$ cat src/rtl/pe_rf_wr_arbiter_if.sv
// rtl/pe_rf_wr_arbiter_if.sv - PE request bus and register-file write port bundle
interface pe_rf_wr_arbiter_if #(
  parameter int N_REQ = 4,
  parameter int AW    = 4,
  parameter int DW    = 32
);
  localparam int IDW = $clog2(N_REQ);

  logic [N_REQ-1:0]    req_valid;
  logic [N_REQ-1:0]    req_ready;
  logic [N_REQ*AW-1:0] req_addr;
  logic [N_REQ*DW-1:0] req_data;
  logic                rf_stall;
  logic                rf_we;
  logic [AW-1:0]       rf_waddr;
  logic [DW-1:0]       rf_wdata;
  logic [IDW-1:0]      rf_grant_id;
  logic [N_REQ-1:0]    pend;

  modport master (
    output req_valid, req_addr, req_data, rf_stall,
    input  req_ready, rf_we, rf_waddr, rf_wdata, rf_grant_id, pend
  );

  modport slave (
    input  req_valid, req_addr, req_data, rf_stall,
    output req_ready, rf_we, rf_waddr, rf_wdata, rf_grant_id, pend
  );
endinterface

$ cat src/rtl/pe_rf_wr_arbiter.sv
// rtl/pe_rf_wr_arbiter.sv - round-robin arbiter of buffered PE writes onto one register-file write port
module pe_rf_wr_arbiter #(
  parameter int N_REQ = 4,
  parameter int AW    = 4,
  parameter int DW    = 32,
  parameter int DEPTH = 2
) (
  input logic                clk,
  input logic                rst,
  pe_rf_wr_arbiter_if.slave  bus
);
  localparam int IDW = $clog2(N_REQ);
  localparam int CW  = $clog2(DEPTH + 1);

  logic [CW-1:0]    count      [N_REQ];
  logic [CW-1:0]    count_next [N_REQ];
  logic [CW-1:0]    wr_idx     [N_REQ];
  logic [AW-1:0]    mem_addr   [N_REQ][DEPTH];
  logic [DW-1:0]    mem_data   [N_REQ][DEPTH];
  logic [N_REQ-1:0] push;
  logic [N_REQ-1:0] pop;
  logic [N_REQ-1:0] nonempty;
  logic [IDW-1:0]   rr_ptr;
  logic [IDW-1:0]   winner;
  logic [IDW-1:0]   idx;
  logic             grant_valid;

  logic [N_REQ-1:0] req_ready_q;
  logic [N_REQ-1:0] pend_q;
  logic             rf_we_q;
  logic [AW-1:0]    rf_waddr_q;
  logic [DW-1:0]    rf_wdata_q;
  logic [IDW-1:0]   rf_grant_id_q;

  always_comb begin
    grant_valid = 1'b0;
    winner      = '0;
    idx         = '0;
    for (int i = 0; i < N_REQ; i++) begin
      nonempty[i] = (count[i] != '0);
      push[i]     = bus.req_valid[i] && req_ready_q[i];
    end
    // First non-empty FIFO at or after rr_ptr wins; the pointer width wraps the search.
    for (int k = 0; k < N_REQ; k++) begin
      idx = rr_ptr + IDW'(k);
      if (!grant_valid && nonempty[idx]) begin
        grant_valid = 1'b1;
        winner      = idx;
      end
    end
    if (bus.rf_stall) grant_valid = 1'b0;
    for (int i = 0; i < N_REQ; i++) begin
      pop[i]        = grant_valid && (winner == IDW'(i));
      count_next[i] = count[i] + CW'(push[i]) - CW'(pop[i]);
      wr_idx[i]     = pop[i] ? (count[i] - CW'(1)) : count[i];
    end
  end

  // Shift-register FIFOs: the head always sits at slot 0.
  always_ff @(posedge clk) begin
    for (int i = 0; i < N_REQ; i++) begin
      for (int j = 0; j < DEPTH - 1; j++) begin
        if (pop[i]) begin
          mem_addr[i][j] <= mem_addr[i][j+1];
          mem_data[i][j] <= mem_data[i][j+1];
        end
      end
      for (int j = 0; j < DEPTH; j++) begin
        if (push[i] && (CW'(j) == wr_idx[i])) begin
          mem_addr[i][j] <= bus.req_addr[i*AW +: AW];
          mem_data[i][j] <= bus.req_data[i*DW +: DW];
        end
      end
    end
  end

  always_ff @(posedge clk or negedge rst) begin
    if (!rst) begin
      for (int i = 0; i < N_REQ; i++) count[i] <= '0;
      rr_ptr        <= '0;
      req_ready_q   <= '0;
      pend_q        <= '0;
      rf_we_q       <= 1'b0;
      rf_waddr_q    <= '0;
      rf_wdata_q    <= '0;
      rf_grant_id_q <= '0;
    end else begin
      for (int i = 0; i < N_REQ; i++) begin
        count[i]       <= count_next[i];
        req_ready_q[i] <= (count_next[i] < CW'(DEPTH));
        pend_q[i]      <= (count_next[i] != '0);
      end
      rf_we_q <= grant_valid;
      if (grant_valid) begin
        rf_waddr_q    <= mem_addr[winner][0];
        rf_wdata_q    <= mem_data[winner][0];
        rf_grant_id_q <= winner;
        rr_ptr        <= winner + IDW'(1);
      end
    end
  end

  assign bus.req_ready   = req_ready_q;
  assign bus.pend        = pend_q;
  assign bus.rf_we       = rf_we_q;
  assign bus.rf_waddr    = rf_waddr_q;
  assign bus.rf_wdata    = rf_wdata_q;
  assign bus.rf_grant_id = rf_grant_id_q;
endmodule

$ cat src/flat_wrapper.sv
// flat-port wrapper written by rule: the top's interface ports become plain ports
module pe_rf_wr_arbiter_flat 
#(
  parameter int N_REQ = 4,
  parameter int AW    = 4,
  parameter int DW    = 32,
  parameter int DEPTH = 2
)
  (clk, rst, bus_req_valid, bus_req_addr, bus_req_data, bus_rf_stall, bus_req_ready, bus_rf_we, bus_rf_waddr, bus_rf_wdata, bus_rf_grant_id, bus_pend);
  pe_rf_wr_arbiter_if #(.N_REQ(N_REQ), .AW(AW), .DW(DW)) bus_i ();
  input logic clk;
  input logic rst;
  input wire logic [$bits(bus_i.req_valid)-1:0] bus_req_valid;
  input wire logic [$bits(bus_i.req_addr)-1:0] bus_req_addr;
  input wire logic [$bits(bus_i.req_data)-1:0] bus_req_data;
  input wire logic [$bits(bus_i.rf_stall)-1:0] bus_rf_stall;
  output wire logic [$bits(bus_i.req_ready)-1:0] bus_req_ready;
  output wire logic [$bits(bus_i.rf_we)-1:0] bus_rf_we;
  output wire logic [$bits(bus_i.rf_waddr)-1:0] bus_rf_waddr;
  output wire logic [$bits(bus_i.rf_wdata)-1:0] bus_rf_wdata;
  output wire logic [$bits(bus_i.rf_grant_id)-1:0] bus_rf_grant_id;
  output wire logic [$bits(bus_i.pend)-1:0] bus_pend;
  assign bus_i.req_valid = bus_req_valid;
  assign bus_i.req_addr = bus_req_addr;
  assign bus_i.req_data = bus_req_data;
  assign bus_i.rf_stall = bus_rf_stall;
  assign bus_req_ready = bus_i.req_ready;
  assign bus_rf_we = bus_i.rf_we;
  assign bus_rf_waddr = bus_i.rf_waddr;
  assign bus_rf_wdata = bus_i.rf_wdata;
  assign bus_rf_grant_id = bus_i.rf_grant_id;
  assign bus_pend = bus_i.pend;
  pe_rf_wr_arbiter #(.N_REQ(N_REQ), .AW(AW), .DW(DW), .DEPTH(DEPTH)) u_core (.clk(clk), .rst(rst), .bus(bus_i));
endmodule
$ cat config.mk
export PLATFORM = ihp-sg13g2
export DESIGN_NAME = pe_rf_wr_arbiter_flat
export DESIGN_NICKNAME = d
export VERILOG_FILES = /design/src/rtl/pe_rf_wr_arbiter_if.sv /design/src/rtl/pe_rf_wr_arbiter.sv /design/src/flat_wrapper.sv
export SDC_FILE = /design/constraint.sdc
export NUM_CORES = 1
export LEC_CHECK = 0
export BUFFER_PORTS_ARGS = -buffer_cell sg13g2_buf_2
export CELL_PAD_IN_SITES_DETAIL_PLACEMENT = 1
export CELL_PAD_IN_SITES_GLOBAL_PLACEMENT = 2
export CORE_UTILIZATION = 46
export DETAILED_ROUTE_END_ITERATION = 16
export PLACE_DENSITY_LB_ADDON = 0.12
export REMOVE_ABC_BUFFERS = 1
export SYNTH_ARGS = -nofsm -noshare
export SYNTH_HDL_FRONTEND = slang
export SYNTH_SLANG_ARGS = --single-unit
$ cat constraint.sdc
create_clock -name clk -period 4.7 [get_ports clk]
set_clock_uncertainty 0.2 [all_clocks]
set_input_delay 0.47 -clock clk [delete_from_list [all_inputs] [get_ports clk]]
set_output_delay 0.47 -clock clk [all_outputs]
set_load 0.005 [all_outputs]
# Word-level counts from Yosys, hierarchy flattened
# Memory sizes are Yosys's and may differ from the RTL's. A register that Yosys moved wholly into a read port is not among the register bits.
# Cells that the tools add are included.
[word_totals] register_bits=21 ramBits=288 input_bits=151 n_memories=2
[mem_list] name="u_core.mem_data" depth=4 width=64 read_ports=5 rd_ports_with_merged_regs=1 wr=4 line="pe_rf_wr_arbiter.sv:19" source="logic [DW-1:0] mem_data [N_REQ][DEPTH];"
[mem_list] name="u_core.mem_addr" depth=4 width=8 read_ports=5 rd_ports_with_merged_regs=1 wr=4 line="pe_rf_wr_arbiter.sv:18" source="logic [AW-1:0] mem_addr [N_REQ][DEPTH];"
[classes] addsub=16 magnitude_cmp=8 eq_ne=7 muxes=53 bitwise=8 n_reduce_logical=37
[op_table] cell="two-way mux 32 bit" count=4
[op_table] cell="two-way mux 1 bit" count=33
[op_table] cell="logical AND 1 bit" count=19
[op_table] cell="two-way mux 2 bit" count=8
[op_table] cell="two-way mux 4 bit" count=4
[op_table] cell="nonzero test 2 bit" count=8
[op_table] cell="less-than comparator 2 x 3 -> 1 bit (second input constant)" count=4
[op_table] cell="logical NOT 2 bit" count=5
[op_table] cell="adder 2 x 1 -> 2 bit" count=4
[op_table] cell="binary-select mux 1 bit (select 2 bit)" count=4
[op_table] cell="equality test 1 x 2 -> 1 bit (first input constant)" count=4
[op_table] cell="less-than comparator 2 bit (second input constant)" count=4
[op_table] cell="bitwise OR 1 bit" count=8
[op_table] cell="subtractor 2 x 1 -> 2 bit" count=4
[op_table] cell="subtractor 2 x 1 -> 2 bit (second input constant)" count=4
[op_table] cell="logical NOT 1 bit" count=5
[op_table] cell="adder 2 x 1 -> 2 bit (second input constant)" count=2
[op_table] cell="adder 2 bit (second input constant)" count=2
[op_table] cell="equality test 2 bit (second input constant)" count=2
[op_table] cell="equality test 2 x 1 -> 1 bit (second input constant)" count=1

# Longest topological paths before layout
# Gate-level depths: netlist of the first run.
[logic_depth] word_depth=21 mapped_depth=13 mapped_depth_nobuf=6

# Worst setup path before layout of the first run
# OpenSTA, ideal clock, no wires.
[synth_timing] path_kind="flip-flop to flip-flop" from="register u_core.count[5] in the netlist's numbering" to="memory u_core.mem_data[2][33] in the netlist's numbering" setup_ps=122 arrival_time_ps=1441 required_time_ps=4378 setup_slack_ps=2937 stages_incl_launch_ff=13 n_path_buf=6 cell_sequence="dfrbpq_1 > buf_8 > or2_1 > buf_4 > a221oi_1 > and3_1 > buf_2 > buf_8 > nand4_1 > o21ai_1 > buf_8 > buf_8 > mux2_1"
[synth_rtl] element="start, declared" line="pe_rf_wr_arbiter.sv:15" source="logic [CW-1:0] count [N_REQ];"
[synth_rtl] element="start signal, assigned by index" line="pe_rf_wr_arbiter.sv:89" source="count[i] <= count_next[i];"
[synth_rtl] element="end, declared" line="pe_rf_wr_arbiter.sv:19"

==> results of run 1 <==
critical path: stages (launching register included):
cell	delay, ns
dfrbpq_1	0.21
or2_1	0.14
buf_1	0.14
mux2_1	0.17
a221oi_1	0.43
buf_1	0.28
nand2_1	0.24
buf_1	0.22
buf_1	0.20
buf_1	0.27
mux2_1	0.18
mux2_1	0.12
layer usage:
metal   vias up  global-route usage
Metal1     8871                   -
Metal2     8435               0.294
Metal3      331               0.177
Metal4        4            0.000914
Metal5        -                   0
layout make-up:
type                    count  share of cell area
repair buffers            469              0.0843
tie cells                 288              0.0468
clock buffers              58              0.0589
inverters                 115              0.0140
multi-input cells        1413               0.418
clock inverters             1            0.000122
flip-flops and latches    345               0.378
kinds of logic after synthesis:
group | count (synthesis)
other | 1
buffers and inverters | 373
flip-flops | 345
AND/OR/NAND/NOR | 393
multiplexers | 469
XOR/XNOR | 9
AO/OA/AOI/OAI | 542
how the worst min path moves through the flow:
stage / endpoint / cells after the start / slack [ns] / from
global placement: u_core.rr_ptr[1] / 2 / 0.08 / u_core.rr_ptr[1]
detailed placement: u_core.rr_ptr[1] / 2 / 0.08 / u_core.rr_ptr[1]
floorplan: u_core.bus.rf_grant_id[1] / 2 / 0.07 / u_core.bus.rf_grant_id[1]
global route: u_core.rr_ptr[1] / 2 / 0.09 / u_core.rr_ptr[1]
finish: u_core.rr_ptr[1] / 2 / 0.08 / u_core.rr_ptr[1]
CTS: u_core.rr_ptr[1] / 2 / 0.09 / u_core.rr_ptr[1]
power groups by stage:
stage / combinational [uW] / clock, uW / sequential (uW)
after global placement: 7200 / 0 / 6710
after global routing: 8160 / 2870 / 6850
after detailed placement: 7430 / 0 / 6750
after CTS: 7500 / 2750 / 6730
final: 7490 / 2730 / 6720
after floorplan: 5810 / 0 / 6530
per-stage QoR:
stage | worst slack [ns] | area [sq um] | cells | total power, uW
4_1_cts | 1.77 | 44700 | 2689 | 17000
3_3_place_gp | 1.85 | 42000 | 2630 | 13900
3_5_place_dp | 1.78 | 42000 | 2630 | 14200
2_1_floorplan | -2.17 | 38300 | 2161 | 12300
5_1_grt | 1.54 | 44700 | 2689 | 17900
6_report | 1.76 | 44700 | 2689 | 16900
flip-flops by register name (all words and copies together), names as in the netlist:
name and cells:
u_core.mem_addr 32, u_core.bus.req_ready 4, u_core.count 8, u_core.bus.rf_wdata 32, u_core.bus.rf_waddr 4, u_core.mem_data 256, u_core.rr_ptr 2, u_core.bus.pend 4
u_core.bus.rf_grant_id 2, u_core.bus.rf_we 1
cells in the mapped netlist (8+ instances only):
| cell | number | area share |
|---|---|---|
| nor2b_1 | 110 | 0.025 |
| a22oi_1 | 38 | 0.011 |
| a21o_1 | 78 | 0.025 |
| and2_1 | 112 | 0.026 |
| buf_2 | 45 | 0.010 |
| o21ai_1 | 152 | 0.035 |
| buf_8 | 43 | 0.026 |
| buf_4 | 48 | 0.018 |
| nor2_1 | 79 | 0.015 |
| nand2_1 | 9 | 0.0017 |
| nand3_1 | 43 | 0.010 |
| buf_1 | 122 | 0.023 |
| xnor2_1 | 8 | 0.0030 |
| mux2_1 | 469 | 0.22 |
| a221oi_1 | 222 | 0.082 |
| dfrbpq_1 | 345 | 0.43 |
| a21oi_1 | 51 | 0.012 |
| inv_1 | 115 | 0.016 |
==> summary.txt, run 1 <==
Crit Path Class -> reg2reg
Switching share of power -> 0.318
Fin crit share -> 0.625
Max Fclk -> 0.341 GHz
H-tree levels -> 3
Routability Congestion -> 0.514
DR vias -> 17600
DRT Metal2 WL -> 52.7 mm
Post-CTS resize count -> 0
DRC -> 0
Sum Neg Setup Slack -> 0 ns
Synth-to-Final Area Change -> 14.0%
Synth warnings -> 1
Global route overflow -> 0
Max_cap viols -> 0
DRT iter0 DRCs -> 1124
Register-to-register setup slack -> 1.76 ns
Worst Hold Class -> reg2reg
Hold slack -> 0.0798 ns
Critical Path Sink Type -> flop
Clock buffer depth -> 3
Sequential share of the synthesized area -> 0.431
Post-synthesis compound-gate area fraction -> 0.165
Post-layout util -> 0.534
Int Pwr -> 11600 uW
CTS Sinks -> 345
Final Hold Fails -> 0
RSZ-0062 raised after global routing -> false
Reg2reg path depth -> 11
XOR/XNOR Fraction of Synth Area -> 0.00333
HPWL Detailed -> 75.4 mm
Vias in the first global route -> 18600
Largest net degree at the start of global routing -> 9
First-pass GRT wire length -> 144 mm
Syn_area_per_cell -> 18.4 sq um
Commonest cells after routing, fill and taps aside -> mux2_1, dfrbpq_1, tiehi
Final min period -> 2.94 ns
Status -> finished clean
Number of vias per cell -> 6.56
Synthesized flop and latch total -> 345
Critical path launch point type -> flop
Core ar. -> 83700 sq um
Metal4 wire len -> 2.01 mm
Setup bufs post-CTS -> 0
Static Leak -> 2.47 uW
Power Dens Cells -> 379 nW/um^2
Critical Path RT -> 4.66 ns
P_sw -> 5380 uW
Crit path to -> u_core.mem_data[3][37]
Peak supply drop -> 6.71 mV
Worst slew margin -> 0.722
# setup viols final -> 0
Metal3 WL -> 41.2 mm
I/O pins -> 198
RR Startpoint -> u_core.count[7]
Max-fanout violation count -> 0
Final ANT Viol Nets -> 0
Leading cell type in the layout, fill and taps excluded -> mux2_1
Gate power share -> 0.442
Sequential cell area -> 16900 sq um
Root Buffer Master -> buf_16
R2r endpoint -> u_core.mem_data[3][37]
Die Y -> 327 um
Row Count -> 76
Crit-path max FO -> 8
Synthesized cell area -> 39200 sq um
Simple-Gate Fraction of Synth Area -> 0.0902
IO Port Bufs -> 197
Initial antenna violation count -> 1
CTS tree -> done
DR WL/cell -> 35.7 um
Gr usage total -> 0.115
DR pass1 iterations -> 5
Clock transition at path regs -> 0.03 ns
Cells after Synth -> 2132
# Taps -> 0
Die W -> 327 um
Hold-fix buffers, CTS -> 0
Max-slew violations -> 0
Worst-Margin Slew -> 0.698 ns
Critical path arrival -> 2.90 ns
Share of power burned in registers -> 0.397
Top_reg_cell synth -> dfrbpq_1
N_diodes -> 0
TritonCTS buffer count -> 53
Post-synthesis mux area share -> 0.217
Synth cell types -> 34
Clk network pwr share -> 0.161
Area taken by multi-input logic gates -> 18700 sq um
Clk Latency, worst-skew pair -> 0.28 ns
Die ar. -> 107000 sq um
Crit path launch -> u_core.count[7]
Top sig layer -> Metal5
Layout cell share with drive strength beyond 1 -> 0.0985
Nets -> 2836
DRT Wirelength -> 96.0 mm
Fill cells -> 5419
Initial Util -> 0.468
Largest family of logic cells by synthesized area -> multiplexers
Note: power is estimated with default switching activity, not from simulation.
==> run 2: changes to the inputs <==
--- a/config.mk
+++ b/config.mk
@@ -8,7 +8,7 @@
 export BUFFER_PORTS_ARGS = -buffer_cell sg13g2_buf_2
 export CELL_PAD_IN_SITES_DETAIL_PLACEMENT = 1
 export CELL_PAD_IN_SITES_GLOBAL_PLACEMENT = 2
-export CORE_UTILIZATION = 46
+export CORE_UTILIZATION = 38
 export DETAILED_ROUTE_END_ITERATION = 16
 export PLACE_DENSITY_LB_ADDON = 0.12
 export REMOVE_ABC_BUFFERS = 1
==> constraint.sdc (replaced) <==
create_clock -name clk -period 2.4 [get_ports clk]
set_clock_uncertainty 0.2 [all_clocks]
set_input_delay 0.24 -clock clk [delete_from_list [all_inputs] [get_ports clk]]
set_output_delay 0.24 -clock clk [all_outputs]
set_load 0.005 [all_outputs]
==> summary.txt, run 2 (synthesis results as in run 1) <==
# setup viols final -> 0 (unchanged)
Post-CTS resize count -> 0 (unchanged)
Worst Hold Class -> in2reg
Initial Util -> 0.385 (-0.0833)
Root Buffer Master -> buf_16
R2r endpoint -> u_core.mem_data[2][56]
Max Fclk -> 0.435 GHz (+28%)
Cell repeated most along the worst path -> buf_2
Vias in the first global route -> 19500 (+4.9%)
Top sig layer -> Metal4
Clock transition at path regs -> 0.03 ns (about the same)
IO Port Bufs -> 197 (unchanged)
Number of vias per cell -> 6.28 (-4.3%)
Int Pwr -> 23200 uW (+100%)
Register-to-register setup slack -> 0.10 ns (-1.66 ns)
Final min period -> 2.30 ns (-0.638 ns)
Routability Congestion -> 0.510 (-0.74%)
Die Y -> 356 um (+9.0%)
Largest register FFs -> 256 (unchanged)
Worst hold stages -> 3 (+1)
RR Startpoint -> u_core.count[6]
I/O pins -> 198 (unchanged)
Critical path arrival -> 2.26 ns (-0.64 ns)
WP buf/inv -> 3 (-2)
Synth-to-Final Area Change -> 22.1%
Gate power share -> 0.458 (+0.016)
Max-slew violations -> 0 (unchanged)
Die ar. -> 127000 sq um (+19%)
Total power -> 34100 uW (+100%)
DRT Metal2 WL -> 53.1 mm (+0.75%)
Worst path slowest cell -> and3_1
DRT iter0 DRCs -> 1055 (-6.1%)
P_sw -> 10900 uW (+100%)
CP max stage delay -> 0.28 ns (-0.15 ns)
Global route overflow -> 0 (unchanged)
HPWL Detailed -> 82.7 mm (+9.6%)
Static Leak -> 3.47 uW (+40%)
Final Hold Fails -> 0 (unchanged)
Largest net degree at the start of global routing -> 9 (unchanged)
Commonest cells after routing, fill and taps aside -> mux2_1, dfrbpq_1, tiehi
Critical Path Sink Type -> flop
Initial antenna violation count -> 0 (-1)
Switching share of power -> 0.320 (+0.00202)
Nets -> 3047 (+7.4%)
Reg2reg path depth -> 9 (-2)
Row Count -> 84 (+11%)
Final ANT Viol Nets -> 0 (unchanged)
Crit Path Class -> reg2reg
TritonCTS buffer count -> 53 (unchanged)
Critical Path RT -> 2.36 ns (-2.30 ns)
Largest Register -> u_core.mem_data
Pre-CTS WS -> 0.126 ns (-1.66 ns)
Clk network pwr share -> 0.158 (-0.003)
Largest delay share family, worst path -> simple AND/OR/NAND/NOR gates
Fin crit share -> 0.958 (+0.333)
N_diodes -> 0 (unchanged)
Max-fanout violation count -> 0 (unchanged)
H-tree levels -> 3 (unchanged)
Max_cap viols -> 0 (unchanged)
DRC -> 0 (unchanged)
Share of power burned in registers -> 0.384 (-0.013)
Critical path launch point type -> flop
Leading cell type in the layout, fill and taps excluded -> mux2_1
CTS Sinks -> 345 (unchanged)
Metal3 WL -> 49.2 mm (+19%)
DR WL/cell -> 36.0 um (+0.95%)
Hold endpoint -> u_core.count[6]
Die W -> 356 um (+9.0%)
First-pass GRT wire length -> 155 mm (+8.2%)
Crit-path max FO -> 8 (unchanged)
Clk Latency, worst-skew pair -> 0.29 ns (about the same)
Fin worst setup slack -> 0.102 ns (-1.66 ns)
Source of the worst hold timing path -> bus_req_valid[0]
# Taps -> 0 (unchanged)
RSZ-0062 raised after global routing -> false
Worst slew margin -> 0.782 (+0.0608)
Status -> finished clean
Critical path, cell by cell -> or2_1, a221oi_1, and3_1, buf_2, nand4_1, o21ai_1, buf_8, buf_2, mux2_1
DR vias -> 18200 (+3.2%)
Worst-Margin Slew -> 0.545 ns (-0.152 ns)
Clock buffer depth -> 3 (unchanged)
Core ar. -> 102000 sq um (+22%)
Peak supply drop -> 9.36 mV (+39%)
Metal4 wire len -> 2.18 mm (+8.0%)
Power Dens Cells -> 713 nW/um^2 (+88%)
DRT Wirelength -> 105 mm (+8.9%)
Gr usage total -> 0.106 (-0.00894)
DR pass1 iterations -> 5 (unchanged)
CTS tree -> done
Layout cell share with drive strength beyond 1 -> 0.117 (+0.0180)
-- run 2: cell types whose count changed in the layout (fill, tap and decap cells not counted) --
cell / before / now
dlygate4sd3_1: 0 / 145
buf_2: 197 / 250
buf_4: 1 / 11
buf_8: 0 / 10
buf_1: 271 / 264
-- run 2: area by class of cell --
cell class	instances	area (sq um)
Timing Repair Buffer	680	6950
Multi-Input combinational cell	1413	18700
Inverter	115	626
Sequential cell	345	16900
Clock buffer	58	2630
Tie cell	288	2090
Fill cell	6660	53900
Clock inverter	1	5.44
-- run 2: stage by stage --
| step | cell area (sq um) | TNS [ns] | util | hold slack (ns) | std cells |
|---|---|---|---|---|---|
| 3_3_place_gp | 42800 | 0 | 0.421 | 0.0842 | 2693 |
| 2_1_floorplan | 38300 | -1038.91 | - | 0.0702 | 2161 |
| 3_5_place_dp | 42800 | 0 | 0.421 | 0.0858 | 2693 |
| 6_report | 47900 | 0 | 0.470 | 0.0847 | 2900 |
| 4_1_cts | 47800 | 0 | 0.470 | 0.0369 | 2897 |
| 5_1_grt | 47900 | 0 | 0.470 | 0.0502 | 2900 |
-- run 2: repair_timing --
action | in CTS | in global routing
endpoints found under the hold margin | 244 | 0
setup endpoints to repair | 0 | 2
hold buffers | 145 | 0
setup buffers | 0 | 3
-- run 2: metal layers --
layer	track usage	vias to the layer above
Metal1	-	9300
Metal2	0.250	8581
Metal3	0.179	323
Metal4	0.00133	0
Metal5	0	-
-- run 2: power by group through the flow --
stage / Sequential, uW / Combinational, uW / Clock (uW)
finish: 13100 / 15600 / 5380
global route: 13400 / 17100 / 5650
CTS: 13200 / 15700 / 5440
detailed placement: 13200 / 15500 / 0
global placement: 13100 / 15100 / 0
floorplan: 12700 / 10300 / 0
-- run 2: how the worst max path moves through the flow --
stage                     from                endpoint  slack (ns)  depth (start not counted)
2_1_floorplan  u_core.count[0]   u_core.mem_addr[3][4]       -4.47                          6
3_3_place_gp   u_core.count[6]  u_core.mem_data[2][46]        0.09                          9
3_5_place_dp   u_core.count[6]  u_core.mem_data[2][46]        0.13                          9
4_1_cts        u_core.count[6]   u_core.mem_addr[0][5]        0.11                          9
5_1_grt        u_core.count[7]  u_core.mem_data[0][30]        0.01                          9
6_report       u_core.count[6]  u_core.mem_data[2][56]        0.10                          9
-- run 2: worst min-delay path: stages --
cell and delay [ns]:
buf_2 0.08, and2_1 0.12, xnor2_1 0.09
==> run 3: changes to the inputs <==
--- a/config.mk
+++ b/config.mk
@@ -6,7 +6,7 @@
 export NUM_CORES = 1
 export LEC_CHECK = 0
 export BUFFER_PORTS_ARGS = -buffer_cell sg13g2_buf_2
-export CELL_PAD_IN_SITES_DETAIL_PLACEMENT = 1
+export CELL_PAD_IN_SITES_DETAIL_PLACEMENT = 0
 export CELL_PAD_IN_SITES_GLOBAL_PLACEMENT = 2
 export CORE_UTILIZATION = 38
 export DETAILED_ROUTE_END_ITERATION = 16
==> summary.txt, run 3 (synthesis results as in run 1) <==
Die ar. -> 127000 sq um (unchanged)
Worst Hold Class -> in2reg
DRT Wirelength -> 100 mm (-4.2%)
Synth-to-Final Area Change -> 22.1% (about the same)
RSZ-0062 raised after global routing -> false
Max_cap viols -> 0 (unchanged)
Fill cells -> 5915 (-11%)
Worst slew margin -> 0.833 (+0.0504)
# Taps -> 0 (unchanged)
Root Buffer Master -> buf_16
CTS tree -> done
Global route overflow -> 0 (unchanged)
Static Leak -> 3.69 uW (+6.4%)
Final Hold Fails -> 0 (unchanged)
DR vias -> 18100 (-0.75%)
Crit Path Class -> reg2reg
Gr usage total -> 0.102 (-0.00464)
Row Count -> 84 (unchanged)
Layout cell share with drive strength beyond 1 -> 0.117 (+0.000771)
Final Instance Area -> 47800 sq um (about the same)
Leading cell type in the layout, fill and taps excluded -> mux2_1
HPWL Detailed -> 79.1 mm (-4.3%)
Final min period -> 2.22 ns (-0.0776 ns)
Largest Register -> u_core.mem_data
# setup viols final -> 0 (unchanged)
Peak supply drop -> 17.6 mV (+88%)
DRT iter0 DRCs -> 976 (-7.5%)
Initial Util -> 0.385 (unchanged)
Clock transition at path regs -> 0.03 ns (about the same)
Vias in the first global route -> 19100 (-2.1%)
Post-layout util -> 0.470 (about the same)
Critical path launch point type -> flop
Nets -> 3045 (-0.066%)
IO Port Bufs -> 197 (unchanged)
Clk Latency, worst-skew pair -> 0.29 ns (about the same)
Power Dens Cells -> 710 nW/um^2 (-0.49%)
Die W -> 356 um (unchanged)
DR pass1 iterations -> 5 (unchanged)
Worst-Margin Slew -> 0.419 ns (-0.126 ns)
Crit-path max FO -> 8 (unchanged)
Max-fanout violation count -> 0 (unchanged)
Clock buffer depth -> 3 (unchanged)
H-tree levels -> 3 (unchanged)
Final ANT Viol Nets -> 0 (unchanged)
First-pass GRT wire length -> 148 mm (-4.6%)
Initial antenna violation count -> 0 (unchanged)
Critical path arrival -> 2.18 ns (-0.08 ns)
Critical Path RT -> 2.36 ns (about the same)
Placed Area -> 42800 sq um (unchanged)
TritonCTS buffer count -> 53 (unchanged)
Critical Path Sink Type -> flop
Die Y -> 356 um (unchanged)
N_diodes -> 0 (unchanged)
DR WL/cell -> 34.5 um (-4.2%)
I/O pins -> 198 (unchanged)
Routability Congestion -> 0.510 (unchanged)
CTS Sinks -> 345 (unchanged)
Max-slew violations -> 0 (unchanged)
Max Fclk -> 0.450 GHz (+3.5%)
Largest net degree at the start of global routing -> 9 (unchanged)
DRC -> 0 (unchanged)
Largest register FFs -> 256 (unchanged)
Number of vias per cell -> 6.23 (-0.68%)
Core ar. -> 102000 sq um (unchanged)
Status -> finished clean
Fin crit share -> 0.925 (-0.0323)
Commonest cells after routing, fill and taps aside -> mux2_1, dfrbpq_1, tiehi
## run 3: area by class of cell
type | instances | area, sq um | area share
Clock buffer | 58 | 2630 | 0.0550
Clock inverter | 1 | 5.44 | 0.000114
Inverter | 115 | 626 | 0.0131
Multi-Input combinational cell | 1413 | 18700 | 0.390
Sequential cell | 345 | 16900 | 0.353
Tie cell | 288 | 2090 | 0.0437
Timing Repair Buffer | 678 | 6930 | 0.145
## run 3: worst max-delay path, stage by stage (launching register included)
cell and delay [ns]:
dfrbpq_1 0.20, or2_1 0.20, a221oi_1 0.22, and3_2 0.26
buf_2 0.18, nand4_1 0.13, o21ai_1 0.15, buf_8 0.17
buf_2 0.18, mux2_1 0.20
## run 3: path summary, 6_finish.rpt
kind	from	endpoint	slack [ns]	cells after the start
worst max-delay path	u_core.count[6]	u_core.mem_data[2][46]	0.18	9
worst min-delay path	bus_req_data[8]	u_core.mem_data[0][40]	0.05	2
worst max register to register	u_core.count[6]	u_core.mem_data[2][46]	0.18	9
worst min register to register	u_core.bus.rf_grant_id[1]	u_core.bus.rf_grant_id[1]	0.09	2
max in group asynchronous	rst	u_core.bus.rf_wdata[12]	1.29	3
min in group asynchronous	rst	u_core.count[3]	0.07	1
## run 3: layer usage
layer	track usage	wire (um)
Metal2	0.230	49100
Metal3	0.179	49000
Metal4	0.000999	1940
Metal5	0	31
## run 3: through the flow
stage	setup WS, ns	total power [uW]	hold slack [ns]	cells	setup TNS [ns]
finish	0.179	34000	0.0502	2898	0
global route	0.00910	36000	0.0124	2898	0
CTS	0.0874	34100	0.00117	2896	0
detailed placement	0.105	28500	0.0780	2693	0
global placement	0.0884	28200	0.0842	2693	0
floorplan	-4.47	23000	0.0702	2161	-1038.91
## run 3: timing repair
action,4_1_cts,5_1_grt
endpoints found under the hold margin,246,0
endpoints found under the setup margin,0,15
hold buffers,144,0
resized for setup,0,1
setup buffers,0,2
## run 3: power by group
part	internal [uW]	switching (uW)	total [uW]
clock	3510	1870	5380
sequential	11700	1350	13100
combinational	7980	7510	15500
total	23200	10700	34000
